===== src/rtl/clock_set_ctrl.sv =====
`default_nettype none
// clock_set_ctrl: mode sequencer for the digital clock/alarm. Turns debounced
// buttons into time-set loads for the counter chain, holds the alarm time and drives the buzzer.
module clock_set_ctrl #(
  parameter int ADJ_HOLD   = 250000,
  parameter int RING_TICKS = 60
) (
  input  logic       clk,
  input  logic       reset,
  input  logic       tick,
  input  logic       btn_mode,
  input  logic       btn_inc,
  input  logic       btn_alm,
  input  logic [1:0] hourTens,
  input  logic [3:0] hourUnits,
  input  logic [2:0] minTens,
  input  logic [3:0] minUnits,
  input  logic [2:0] secTens,
  input  logic [3:0] secUnits,
  output logic       adj,
  output logic [1:0] hourtens_adj,
  output logic [3:0] hourunits_adj,
  output logic [2:0] mintens_adj,
  output logic [3:0] minunits_adj,
  output logic [1:0] alm_ht,
  output logic [3:0] alm_hu,
  output logic [2:0] alm_mt,
  output logic [3:0] alm_mu,
  output logic       alarm_en,
  output logic       buzzer,
  output logic [3:0] mode
);

  localparam int HOLD_W = $clog2(ADJ_HOLD + 1);
  localparam int RING_W = $clog2(RING_TICKS + 1);
  localparam logic [HOLD_W-1:0] HOLD_INIT = HOLD_W'(ADJ_HOLD);
  localparam logic [RING_W-1:0] RING_LAST = RING_W'(RING_TICKS);

  localparam logic [3:0] S_RUN    = 4'd0;
  localparam logic [3:0] S_SET_HT = 4'd1;
  localparam logic [3:0] S_SET_HU = 4'd2;
  localparam logic [3:0] S_SET_MT = 4'd3;
  localparam logic [3:0] S_SET_MU = 4'd4;
  localparam logic [3:0] S_ALM_HT = 4'd5;
  localparam logic [3:0] S_ALM_HU = 4'd6;
  localparam logic [3:0] S_ALM_MT = 4'd7;
  localparam logic [3:0] S_ALM_MU = 4'd8;

  // Time groups are packed {HT[1:0], HU[3:0], MT[2:0], MU[3:0]}.
  logic [3:0]        state_q, state_d;
  logic [12:0]       edit_q, edit_d;
  logic [12:0]       alm_q, alm_d;
  logic              alarm_en_q, alarm_en_d;
  logic              buzzer_q, buzzer_d;
  logic              adj_q, adj_d;
  logic [HOLD_W-1:0] hold_q, hold_d;
  logic [RING_W-1:0] ring_q, ring_d;
  logic              match_prev_q;

  logic [12:0] live_w;
  logic        in_set_w;
  logic        in_alm_w;
  logic        next_set_w;
  logic [1:0]  sel_w;
  logic        match_w;
  logic        ring_start_w;

  function automatic logic [12:0] bump_digit(input logic [1:0] sel, input logic [12:0] t);
    logic [1:0] ht;
    logic [3:0] hu;
    logic [2:0] mt;
    logic [3:0] mu;
    {ht, hu, mt, mu} = t;
    case (sel)
      2'd0: begin
        ht = (ht >= 2'd2) ? 2'd0 : ht + 2'd1;
        if (ht == 2'd2 && hu > 4'd3) hu = 4'd3;
      end
      2'd1: begin
        if (hu >= ((ht == 2'd2) ? 4'd3 : 4'd9)) hu = 4'd0;
        else hu = hu + 4'd1;
      end
      2'd2:    mt = (mt >= 3'd5) ? 3'd0 : mt + 3'd1;
      default: mu = (mu >= 4'd9) ? 4'd0 : mu + 4'd1;
    endcase
    return {ht, hu, mt, mu};
  endfunction

  assign live_w   = {hourTens, hourUnits, minTens, minUnits};
  assign in_set_w = (state_q >= S_SET_HT) && (state_q <= S_SET_MU);
  assign in_alm_w = (state_q >= S_ALM_HT) && (state_q <= S_ALM_MU);

  always_comb begin
    sel_w = 2'd0;
    case (state_q)
      S_SET_HU, S_ALM_HU: sel_w = 2'd1;
      S_SET_MT, S_ALM_MT: sel_w = 2'd2;
      S_SET_MU, S_ALM_MU: sel_w = 2'd3;
      default:            sel_w = 2'd0;
    endcase
  end

  assign match_w = (state_q == S_RUN) && alarm_en_q && (live_w == alm_q) &&
                   (secTens == 3'd0) && (secUnits == 4'd0);
  assign ring_start_w = match_w && !match_prev_q;

  always_comb begin
    state_d    = state_q;
    edit_d     = edit_q;
    alm_d      = alm_q;
    alarm_en_d = alarm_en_q;
    buzzer_d   = buzzer_q;
    ring_d     = ring_q;
    hold_d     = (hold_q != '0) ? hold_q - HOLD_W'(1) : hold_q;

    if (buzzer_q && tick) begin
      ring_d = ring_q + RING_W'(1);
      if (ring_q + RING_W'(1) == RING_LAST) buzzer_d = 1'b0;
    end
    if (ring_start_w) begin
      buzzer_d = 1'b1;
      ring_d   = '0;
    end

    if (btn_mode) begin
      case (state_q)
        S_RUN: begin
          state_d = S_SET_HT;
          edit_d  = live_w;
          hold_d  = '0;
        end
        S_SET_HT: state_d = S_SET_HU;
        S_SET_HU: state_d = S_SET_MT;
        S_SET_MT: state_d = S_SET_MU;
        S_SET_MU: begin
          state_d = S_ALM_HT;
          hold_d  = HOLD_INIT;
        end
        S_ALM_HT: state_d = S_ALM_HU;
        S_ALM_HU: state_d = S_ALM_MT;
        S_ALM_MT: state_d = S_ALM_MU;
        default:  state_d = S_RUN;
      endcase
    end else if (btn_inc) begin
      if (in_set_w)      edit_d   = bump_digit(sel_w, edit_q);
      else if (in_alm_w) alm_d    = bump_digit(sel_w, alm_q);
      else               buzzer_d = 1'b0;
    end

    if (btn_alm && state_q == S_RUN) begin
      if (buzzer_q) begin
        buzzer_d   = 1'b0;
        alarm_en_d = 1'b0;
      end else begin
        alarm_en_d = !alarm_en_q;
      end
    end

    // The buzzer only ever sounds in RUN.
    if (state_d != S_RUN) buzzer_d = 1'b0;
  end

  assign next_set_w = (state_d >= S_SET_HT) && (state_d <= S_SET_MU);
  assign adj_d      = next_set_w || (hold_d != '0);

  always_ff @(posedge clk or posedge reset) begin
    if (reset) begin
      state_q      <= S_RUN;
      edit_q       <= '0;
      alm_q        <= '0;
      alarm_en_q   <= 1'b0;
      buzzer_q     <= 1'b0;
      adj_q        <= 1'b0;
      hold_q       <= '0;
      ring_q       <= '0;
      match_prev_q <= 1'b0;
    end else begin
      state_q      <= state_d;
      edit_q       <= edit_d;
      alm_q        <= alm_d;
      alarm_en_q   <= alarm_en_d;
      buzzer_q     <= buzzer_d;
      adj_q        <= adj_d;
      hold_q       <= hold_d;
      ring_q       <= ring_d;
      match_prev_q <= match_w;
    end
  end

  assign adj = adj_q;
  assign {hourtens_adj, hourunits_adj, mintens_adj, minunits_adj} = edit_q;
  assign {alm_ht, alm_hu, alm_mt, alm_mu} = alm_q;
  assign alarm_en = alarm_en_q;
  assign buzzer   = buzzer_q;

  // Bit order {ringing, ALM, SET, RUN}; ringing displaces the RUN indication.
  assign mode = buzzer_q ? 4'b1000 : {1'b0, in_alm_w, in_set_w, state_q == S_RUN};

endmodule
`default_nettype wire


===== config.mk =====
export PLATFORM = ihp-sg13g2
export DESIGN_NAME = clock_set_ctrl
export DESIGN_NICKNAME = d
export VERILOG_FILES = /design/src/rtl/clock_set_ctrl.sv
export SDC_FILE = /design/constraint.sdc
export NUM_CORES = 1
export LEC_CHECK = 0
export CORE_UTILIZATION = 54
export DETAILED_ROUTE_END_ITERATION = 16
export DONT_BUFFER_PORTS = 1
export PLACE_DENSITY = 0.68
export SYNTH_ARGS = -nofsm -noshare
export SYNTH_HDL_FRONTEND = slang
export SYNTH_SLANG_ARGS = --single-unit
export TNS_END_PERCENT = 10

===== constraint.sdc =====
create_clock -name clk -period 2.35 [get_ports clk]
set_input_delay 0.47 -clock clk [delete_from_list [all_inputs] [get_ports clk]]
set_output_delay 0.47 -clock clk [all_outputs]
set_load 0.005 [all_outputs]

==> results of run 1 <==
-- metal layers --
layer   share of wire (%)  vias up  track usage [%]
Metal1                  -     1535                -
Metal2                 50     1370            20.02
Metal3                 45       93            12.96
Metal4                4.5        0          0.02165
Metal5                  0        -                0
-- report_power, final --
group | internal (uW) | total [uW] | switching [uW]
clock | 520 | 817 | 297
combinational | 459 | 1050 | 592
sequential | 1840 | 2170 | 329
total | 2820 | 4040 | 1220
-- metrics by stage --
| stage | std cells | setup WS [ns] | hold slack, ns | total power (uW) | util (%) |
|---|---|---|---|---|---|
| finish | 435 | 0.7072 | 0.2361 | 4042 | 57.66 |
| global route | 435 | 0.5515 | 0.2388 | 4296 | 57.66 |
| CTS | 435 | 0.6524 | 0.2378 | 4070 | 57.66 |
| global placement | 412 | 0.8071 | 0.3006 | 3207 | 54.02 |
| floorplan | 420 | 0.6551 | 0.2790 | 3077 | - |
| detailed placement | 412 | 0.7711 | 0.3070 | 3243 | 54.02 |
-- synth_stat cells --
cell	count	area (um^2)
mux2_1	5	90.72
nand3b_1	1	12.70
or4_1	2	29.03
or3_2	1	14.52
or2_1	7	63.50
buf_8	8	188.7
buf_16	1	45.36
inv_1	18	97.98
dfrbpq_1	58	2841
buf_2	7	63.50
a22oi_1	10	108.5
and3_1	3	38.10
nor2b_1	12	108.9
a21o_1	12	152.4
nor2b_2	2	25.40
a21oi_2	1	14.52
nor3_2	4	65.32
buf_1	7	50.80
buf_4	9	130.6
or3_1	4	50.80
nor3_1	20	181.4
nor4_1	12	130.6
nor4_2	5	108.9
o21ai_1	51	462.7
nor2_1	36	261.3
nand3_1	10	90.72
a21oi_1	18	163.3
nand4_1	12	130.6
and2_1	10	90.72
nand2_1	27	196.0
xnor2_1	9	130.6
nand2b_1	14	127.0
xor2_1	19	275.8
a221oi_1	5	72.58
-- logic make-up after synthesis --
kind of cell	after synthesis	share of synthesized area (%)
xor gates and xnor gates	28	6.144
and+or+nand+nor	182	26.08
AOI/OAI and AO/OA	97	14.72
DFF	58	42.95
muxes	5	1.371
buffers and inverters	50	8.722
-- sequential cells by signal, summed over array words and instances (netlist names) --
register      cells
state_q           4
ring_q            6
edit_q           13
alm_q            13
buzzer            1
adj               1
match_prev_q      1
alarm_en          1
hold_q           18
-- final cells by class --
class | instances | area share (%)
multi-input cells | 312 | 47.45
flip-flops and latches | 58 | 42.18
clock buffers | 17 | 5.817
repair buffers | 24 | 2.612
inverters | 18 | 1.454
clock inverters | 6 | 0.4848
-- cell usage in the layout (no fill, tap or decap), types with 16 or more instances in the layout --
cell,count
dfrbpq_1,58
o21ai_1,51
nor2_1,36
nand2_1,27
inv_1,24
buf_1,23
nor3_1,20
xor2_1,19
a21oi_1,18
buf_8,16
-- path summary, 6_finish.rpt --
kind,from,end,cells past startpoint
max,state_q[0],mode[1],4
max reg2reg,state_q[2],alm_q[2],6
min in group asynchronous,reset,edit_q[3],1
max in group asynchronous,reset,alarm_en,4
min,btn_mode,edit_q[6],1
min reg2reg,hold_q[17],hold_q[17],2
-- worst register-to-register path: stages (launching register included) --
cell	delay, ns
dfrbpq_1	0.22
buf_1	0.17
nor2_1	0.20
nand3_1	0.30
nor2_1	0.14
nand3_1	0.14
o21ai_1	0.12
==> results by group, run 1 <==
Pwr
  – PwrDens: 600.0 mW/mm^2
  – Peak VDD IR: 5025 uV
  – Leakage power: roughly 0.34 uW

STA
  – Post-layout min period: 1.643 ns
  – Max-slew headroom: 80.84%
  – TNS Setup: 0 ns
  – Final number of max-transition violations: 0
  – Setup Skew: 0.006834 ns
  – Pins over their fanout limit: 1
  – Highest Clock Rate: 608.7 MHz
  – Final hold vios: 0
  – Crit share post-route: 69.91%
  – # setup viols final: 0
  – Tightest Pin Transition: 0.4804 ns
  – RSZ-0062 raised after global routing: false

Clock tree
  – CTS tree: done
  – Worst-skew pair later-pin latency: 0.34 ns
  – Setup repair bufs after CTS: 0
  – Post-CTS Hold Fix Bufs: 0
  – Clk buf depth: 2
  – Clk pin slew, worst setup/hold paths: about 0.030 ns
  – CTS buffer count: 17
  – Root buffer cell: buf_4
  – Resize count post-CTS: 0
  – H-tree depth: 4
  – Num Clock Sinks: 58

Finish
  – Sequential cell area: 0.002841 mm^2
  – Fill cell count: 641
  – Share of post-route cells with drive strength above 1: 7.126%
  – Multi-input combinational cell area: 0.003197 mm^2
  – Area Overhead vs Synth: 1.838%
  – Post-layout instance area: 0.006737 mm^2
  – Number of nets in the final layout: 457
  – Antenna cells: 0

Logic synthesis
  – Mapped Nets: 446
  – Cells after Synth: 420
  – Register area share after synthesis: 42.95%
  – Avg Inst Size Synth: 15.75 um^2
  – Post-synthesis register bit count: 58
  – Post-synth cell types: 34
  – Mapped Area: 0.006615 mm^2
  – Synth Warn #: 1

Outcome
  – Status: finished with violations
  – Failing checks: fanout limit

Floorplan
  – Core Area: 0.01168 mm^2
  – Chip Width: 145.7 um
  – Full die area: 0.02122 mm^2
  – Number of cell rows: 28
  – I/O Pins: 59
  – N_taps: 0
  – Initial Util: roughly 57%
  – Die extent in y: 145.7 um

Detailed routing
  – Vias/cell: between 6 and 7
  – Total wire length: 11950 um
  – Metal4 wire len: ~540 um
  – Antenna Violating Nets Remaining: 0
  – DR iter-0 viols: 183
  – Drt first pass iters: 4
  – Post-DR wirelength/cell: 27.47 um
  – Vias after detailed routing: ~3000
  – WL Metal2: 6030 um
  – DR WL Metal3: 5380 um
  – Number of remaining DRC errors: 0

Setup path
  – Critical path's largest stage delay: approximately 0.23 ns
  – WP data arrival: around 1.2 ns
  – Family with the most delay on the worst path: buffers and inverters
  – Crit. End Element: output port
  – CP cell instances: buf_1 > inv_1 > a21oi_1 > nor4_1
  – R2r setup slk: 0.94 ns
  – Startpoint Class: register
  – Required @ worst endpoint: 1.88 ns
  – Buf+Inv Stages, Crit Path: 2
  – Worst path slowest cell: nor4_1
  – Worst Setup Path Type: register to output port
  – Crit Path Max Fanout: 8

Placement
  – Port bufs: 0
  – HPWL after detailed placement: a little over 9000 um
  – Placed cell area: 0.006312 mm^2
  – Routability Congestion: 0.4990

GRT
  – Initial antenna violation count: 0
  – First-pass GRT wire length: 19160 um
  – Largest net degree at the start of global routing: 40
  – Vias in the first global route: approximately 3000
  – GRT overflow: 0
  – GRT Util Overall: approximately 8.0%

Run
  – Max_cap viols: 0

Min path
  – Hold WC Path Type: input pin to register
Note: power is estimated with default switching activity, not from simulation.
==> inputs of run 2 (changes only) <==
Settings changed: ABC_AREA set to 1, PLACE_DENSITY 0.68 to 0.69.
Clock period 2.35 ns to 1.58 ns, I/O delays scaled along.
==> results by group, run 2 <==
Placement
  – Placed cells: 461 (+12%)
  – HPWL after detailed placement: 8870 um (-4.5%)
  – Port bufs: 0 (unchanged)
  – Routability Congestion: 0.5161 (+3.4%)

Logic synthesis
  – Mapped Area: 0.005966 mm^2 (-9.8%)
  – Synth Warn #: 1 (unchanged)
  – Register area share after synthesis: 47.63% (+4.7 points)
  – Post-synth cell types: 26 (-24%)
  – Cells after Synth: 421 (+0.24%)
  – Area contributors post-synth: dfrbpq_1, nand2_1, inv_1, nor2_1, a21oi_1
  – Yosys top cell area share: 47.63% (+4.7 points)
  – Avg Inst Size Synth: 14.17 um^2 (-10%)
  – Xor-xnor portion of the synthesized cell area: 5.840% (-0.30 points)
  – Mapped Nets: 447 (+0.22%)
  – Post-synthesis register bit count: 58 (unchanged)
  – Largest family of logic cells by synthesized area: simple AND/OR/NAND/NOR gates
  – Simple-gate share of the synthesized area: 24.73% (-1.4 points)
  – Top post-synthesis cells by count: inv_1, dfrbpq_1, nand2_1, nor2_1, a21oi_1
  – Synth Flop Type: dfrbpq_1
  – Post-synthesis mux area share: 0% (-1.4 points)
  – Synth area leader: dfrbpq_1
  – Compound-cell area share of the yosys netlist: 14.80% (+0.080 points)
  – Most frequent cell after synthesis: inv_1

Finish
  – Antenna cells: 0 (unchanged)
  – Number of flip-flops under the largest register name: 18 (unchanged)
  – Top Registers: hold_q: 18 flops, alm_q: 13 flops, edit_q: 13 flops
  – Biggest register: hold_q
  – Fill cell count: 566 (-12%)
  – Sequential cell area: 0.002847 mm^2 (+0.19%)
  – Commonest cells after routing, fill and taps aside: inv_1, dfrbpq_1, nand2_1
  – Multi-input combinational cell area: 0.002776 mm^2 (-13%)
  – Share of post-route cells with drive strength above 1: 10.06% (+2.9 points)
  – Area Overhead vs Synth: 14.54%
  – Layout Cells excl Fill: 487 (+12%)
  – Most common cell after layout, fill and taps aside: inv_1
  – Number of nets in the final layout: 509 (+11%)

Floorplan
  – Full die area: 0.01963 mm^2 (-7.5%)
  – I/O Pins: 59 (unchanged)
  – Core Area: 0.01068 mm^2 (-8.6%)
  – Chip Width: 140.1 um (-3.8%)
  – Initial Util: 55.86% (-0.75 points)
  – Die extent in y: 140.1 um (-3.8%)
  – Number of cell rows: 27 (-3.6%)
  – N_taps: 0 (unchanged)

Setup path
  – CP cell instances: nor2_2 > nand4_1 > nor3_2 > nand4_1 > nor3_2 > nand4_1 > buf_2 > nor3_2 > buf_1 > o21ai_1 > nor2_2 > nand2_1 > nor2_1 > nand2_1
  – Critical path's largest stage delay: 0.21 ns (-0.02 ns)
  – Startpoint Class: register
  – WP data arrival: 1.97 ns (+0.80 ns)
  – Crit. End Element: register
  – Worst path slowest cell: nand4_1
  – Crit Path Max Fanout: 3 (-5)
  – Worst Setup Path Type: register to register
  – Required @ worst endpoint: 1.79 ns (-0.09 ns)

Detailed routing
  – Total wire length: 11300 um (-5.5%)
  – DR WL Metal3: 5058 um (-6.0%)
  – Metal4 wire len: 268 um (-50%)
  – Vias after detailed routing: 2970 (-0.93%)
  – DR iter-0 viols: 198 (+8.2%)
  – Vias/cell: 6.099 (-12%)
  – Post-DR wirelength/cell: 23.19 um (-16%)
  – Number of remaining DRC errors: 0 (unchanged)
  – WL Metal2: 5969 um (-1.0%)
  – Antenna Violating Nets Remaining: 0 (unchanged)
  – Drt first pass iters: 4 (unchanged)

STA
  – Setup Skew: 0.002774 ns (-0.004060 ns)
  – Tightest Pin Transition: 0.3368 ns (-0.1436 ns)
  – Final number of max-transition violations: 0 (unchanged)
  – Final hold vios: 0 (unchanged)
  – Post-layout min period: 1.760 ns
  – # setup viols final: 15 (+15)
  – Highest Clock Rate: 568.3 MHz
  – Pins over their fanout limit: 1 (unchanged)
  – Final WS setup: -0.1798 ns (-0.8870 ns)
  – Max-slew headroom: 86.57% (+5.7 points)
  – Crit share post-route: 111.4%
  – RSZ-0062 raised after global routing: true
  – Hold_ws: 0.1228 ns (-0.1133 ns)

GRT
  – Largest net degree at the start of global routing: 25 (-38%)
  – First-pass GRT wire length: 18320 um (-4.4%)
  – GRT overflow: 0 (unchanged)
  – Vias in the first global route: 3072 (+3.5%)
  – Initial antenna violation count: 0 (unchanged)
  – GRT Util Overall: 8.272% (+0.23 points)

Clock tree
  – Worst-skew pair later-pin latency: 0.33 ns (about the same)
  – CTS buffer count: 17 (unchanged)
  – Root buffer cell: buf_4
  – Clk pin slew, worst setup/hold paths: 0.03 ns (about the same)
  – H-tree depth: 4 (unchanged)
  – CTS tree: done
  – Clk buf depth: 2 (unchanged)
  – Num Clock Sinks: 58 (unchanged)

Outcome
  – Status: finished with violations
  – Failing checks: fanout limit, setup timing

Pwr
  – PwrDens: 904.5 mW/mm^2 (+51%)
  – Peak VDD IR: 8079 uV (+61%)
  – Leakage power: 0.2742 uW (-20%)

Run
  – Max_cap viols: 0 (unchanged)

Min path
  – Hold WC Path Type: input pin to register
run 2: changes by cell type after synthesis, sizes merged, moves of 7 or more:
cell / delta
a21o: -8
a21oi: +17
buf: -25
inv: +49
nand2: +25
nand2b: -10
nand3: +7
nor2: +14
nor4: -12
o21ai: -19
or2: -7
xor2: -7
run 2: logic make-up after synthesis:
logic type / after synthesis
xor gates and xnor gates: 24
and+or+nand+nor: 175
AOI/OAI and AO/OA: 90
buffers and inverters: 74
DFF: 58
run 2: metal layers:
layer	vias up	track usage (%)	part of all wire, %
Metal5	-	0	0
Metal4	0	0	2.4
Metal3	53	13.41	45
Metal2	1360	20.51	53
Metal1	1557	-	-
run 2: per-stage QoR:
| step | area (um^2) | TNS [ns] | power (uW) | setup WS (ns) | util (%) |
|---|---|---|---|---|---|
| finish | 6833 | -0.9305 | 6180 | -0.1798 | 63.98 |
| global placement | 6289 | -0.05628 | 4816 | -0.05628 | 58.89 |
| CTS | 6724 | -0.1356 | 6103 | -0.1050 | 62.96 |
| global route | 6833 | -3.729 | 6581 | -0.3459 | 63.98 |
| detailed placement | 6289 | -0.08780 | 4859 | -0.08780 | 58.89 |
| floorplan | 5966 | -2.378 | 4310 | -0.2500 | - |
run 2: worst max-delay path: cells and delay by family (launching register included):
kind | cells | cell delay [ns]
compound gates | 1 | 0.10
buf+inv | 2 | 0.23
flops | 1 | 0.18
simple gates | 11 | 1.13
run 2: timing repair:
action | in CTS | in global routing
setup buffers | 0 | 4
hold buffers | 0 | 0
endpoints found under the setup margin | 4 | 36
cloned | 0 | 0
pin swaps | 0 | 7
resized for setup | 2 | 19
run 2: final cells by class:
class                           count  share of cell area (%)
Inverter                           67                   5.364
Clock buffer                       17                   5.736
Clock inverter                      6                  0.4780
Timing Repair Buffer               50                   6.134
Sequential cell                    58                   41.66
Multi-Input combinational cell    289                   40.63
run 2: report_power, final:
part,switching (uW),internal [uW]
Clock,431,772
Combinational,1090,761
Sequential,361,2770
run 2: worst paths after layout:
| kind | start | endpoint | slack [ns] | cells after the start |
|---|---|---|---|---|
| max in group asynchronous | reset | state_q[2] | 0.91 | 3 |
| setup reg to reg | hold_q[1] | adj | -0.18 | 14 |
| hold reg to reg | ring_q[1] | ring_q[1] | 0.30 | 2 |
| hold / removal | btn_alm | alarm_en | 0.12 | 2 |
| min in group asynchronous | reset | alm_q[6] | 0.29 | 1 |
| setup / recovery | hold_q[1] | adj | -0.18 | 14 |
==> inputs of run 3 (changes only) <==
Settings changed: CORE_MARGIN set to 20.
==> results by group, run 3 (same netlist as run 2, synthesis figures left out) <==
Outcome
  – Status: finished with violations
  – Failing checks: fanout limit, setup timing

STA
  – Tightest Pin Transition: 0.3454 ns (+0.008560 ns)
  – Max-slew headroom: 86.23% (-0.34 points)
  – # setup viols final: 7 (-8)
  – Post-layout min period: 1.713 ns (-0.04728 ns)
  – Final hold vios: 0 (unchanged)
  – Setup Skew: 0.002959 ns (+0.0001851 ns)
  – Highest Clock Rate: 583.9 MHz (+2.8%)
  – Crit share post-route: 108.4% (-3.0 points)
  – RSZ-0062 raised after global routing: true
  – Final WS setup: -0.1325 ns (+0.04728 ns)
  – Hold_ws: 0.09678 ns (-0.02604 ns)
  – Pins over their fanout limit: 1 (unchanged)
  – Final number of max-transition violations: 0 (unchanged)

Detailed routing
  – DR WL Metal3: 5232 um (+3.4%)
  – Number of remaining DRC errors: 0 (unchanged)
  – Vias/cell: 6.186 (+1.4%)
  – Drt first pass iters: 4 (unchanged)
  – Metal4 wire len: 322 um (+20%)
  – Total wire length: 11370 um (+0.62%)
  – Post-DR wirelength/cell: 23.48 um (+1.2%)
  – Vias after detailed routing: 2994 (+0.81%)
  – DR iter-0 viols: 142 (-28%)
  – WL Metal2: 5811 um (-2.6%)
  – Antenna Violating Nets Remaining: 0 (unchanged)

Setup path
  – Worst path slowest cell: dfrbpq_2
  – CP cell instances: nor2_2 > nand4_1 > nor3_2 > nand4_1 > nor3_2 > nand4_1 > buf_2 > nor2_2 > nand3_1 > nand2_2 > nor2_2 > nor2_2 > nand2_1 > nor2_1 > nand2_1
  – R2R Path Start: hold_q[0]
  – Number of cells on the worst reg-to-reg path: 15 (+1)
  – Crit. End Element: register
  – Crit Path Max Fanout: 8 (+5)
  – Startpoint Class: register
  – Critical R2R Capture: adj
  – WP data arrival: 1.93 ns (-0.04 ns)
  – Worst Setup Path Type: register to register
  – R2r setup slk: -0.13 ns (+0.05 ns)
  – Critical path's largest stage delay: 0.19 ns (-0.02 ns)
  – CP dominant cell by count: nor2_2
  – Required @ worst endpoint: 1.79 ns (about the same)

Floorplan
  – Core Area: 0.01068 mm^2 (unchanged)
  – Full die area: 0.02106 mm^2 (+7.3%)
  – Initial Util: 55.86% (unchanged)
  – Die extent in y: 145.1 um (+3.6%)
  – I/O Pins: 59 (unchanged)
  – Chip Width: 145.1 um (+3.6%)
  – Number of cell rows: 27 (unchanged)
  – N_taps: 0 (unchanged)

Pwr
  – Leakage power: 0.2785 uW (+1.5%)
  – Peak VDD IR: 6932 uV (-14%)
  – Total power draw: 6129 uW (-0.83%)
  – PwrDens: 907.3 mW/mm^2 (+0.31%)

Clock tree
  – Post-CTS Hold Fix Bufs: 0 (unchanged)
  – Clk buf depth: 2 (unchanged)
  – Worst-skew pair later-pin latency: 0.33 ns (about the same)
  – CTS tree: done
  – Clk pin slew, worst setup/hold paths: 0.03 ns (about the same)
  – CTS buffer count: 17 (unchanged)
  – Root buffer cell: buf_4
  – Num Clock Sinks: 58 (unchanged)
  – H-tree depth: 4 (unchanged)

GRT
  – Initial antenna violation count: 0 (unchanged)
  – Vias in the first global route: 2947 (-4.1%)
  – GRT Util Overall: 7.496% (-0.78 points)
  – First-pass GRT wire length: 17910 um (-2.2%)
  – Largest net degree at the start of global routing: 25 (unchanged)
  – GRT overflow: 0 (unchanged)

Placement
  – HPWL after detailed placement: 8908 um (+0.43%)
  – Routability Congestion: 0.5694 (+10%)
  – Port bufs: 0 (unchanged)
  – Worst slack at placement: -0.1003 ns (-0.01253 ns)

Run
  – Max_cap viols: 0 (unchanged)

Min path
  – Hold path start: btn_alm
  – Worst hold path depth: 2 (unchanged)
  – Hold WC Path Type: input pin to register
  – Hold worst-path end: alarm_en

Finish
  – Top Registers: hold_q: 18 flops, alm_q: 13 flops, edit_q: 13 flops
  – Number of flip-flops under the largest register name: 18 (unchanged)
  – Number of nets in the final layout: 506 (-0.59%)
  – Final Util: 63.25% (-0.73 points)
  – Share of post-route cells with drive strength above 1: 9.298% (-0.76 points)
  – Antenna cells: 0 (unchanged)
  – Biggest register: hold_q
  – Fill cell count: 566 (unchanged)
  – Area Overhead vs Synth: 13.23%
  – Commonest cells after routing, fill and taps aside: inv_1, dfrbpq_1, nand2_1
  – Most common cell after layout, fill and taps aside: inv_1
[run 3: cell types whose count changed in the layout (fill, tap and decap cells not counted)]
cell / change
buf_1: -3
nor3_1: +1
dfrbpq_1: +1
buf_8: -2
a21oi_2: -2
nor2b_2: +1
buf_2: +2
nor4_1: +1
nor3_2: -1
dfrbpq_2: -1
nor4_2: -1
a21oi_1: +2
nor2b_1: -1
[run 3: per-stage QoR]
stage          instances  cell area, um^2  TNS [ns]
2_1_floorplan        421             5966    -2.378
3_3_place_gp         457             6231  -0.05021
3_5_place_dp         457             6231   -0.4179
4_1_cts              480             6662   -0.5771
5_1_grt              484             6755    -2.973
6_report             484             6755   -0.4549
[run 3: how the worst max path moves through the flow]
stage / end / start / slack [ns] / depth (start not counted)
2_1_floorplan: adj / hold_q[0] / -0.25 / 12
3_3_place_gp: adj / hold_q[0] / -0.05 / 13
3_5_place_dp: adj / hold_q[4] / -0.10 / 15
4_1_cts: adj / hold_q[0] / -0.10 / 15
5_1_grt: adj / hold_q[0] / -0.31 / 15
6_report: adj / hold_q[0] / -0.13 / 15
[run 3: worst max-delay path, delay by kind of cell (launching register included)]
kind / cells / cell delay, ns
and+or+nand+nor: 14 / 1.27
buffers and inverters: 1 / 0.11
DFF: 1 / 0.19
[run 3: cell type report]
class	count	area, um^2	share of cell area, %
Inverter	67	366.5	5.426
Clock inverter	6	32.66	0.4835
Sequential cell	58	2845	42.12
Multi-Input combinational cell	289	2751	40.72
Timing Repair Buffer	47	368.3	5.453
Clock buffer	17	391.9	5.802
[run 3: metal layers]
layer | up-vias | GRT usage [%] | share of wire [%]
Metal4 | 0 | 0 | 2.8
Metal1 | 1559 | - | -
Metal2 | 1375 | 18.39 | 51
Metal3 | 60 | 12.29 | 46
Metal5 | - | 0 | 0
[run 3: timing repair]
action,in CTS,in global routing
pin swaps,0,1
setup endpoints to repair,12,30
resized for setup,3,15
setup buffers,0,4
endpoints found under the hold margin,0,0
[run 3: power breakdown]
| part | switching (uW) | total, uW | internal [uW] |
|---|---|---|---|
| Clock | 438 | 1210 | 773 |
| Combinational | 1040 | 1780 | 737 |
| Sequential | 372 | 3140 | 2770 |
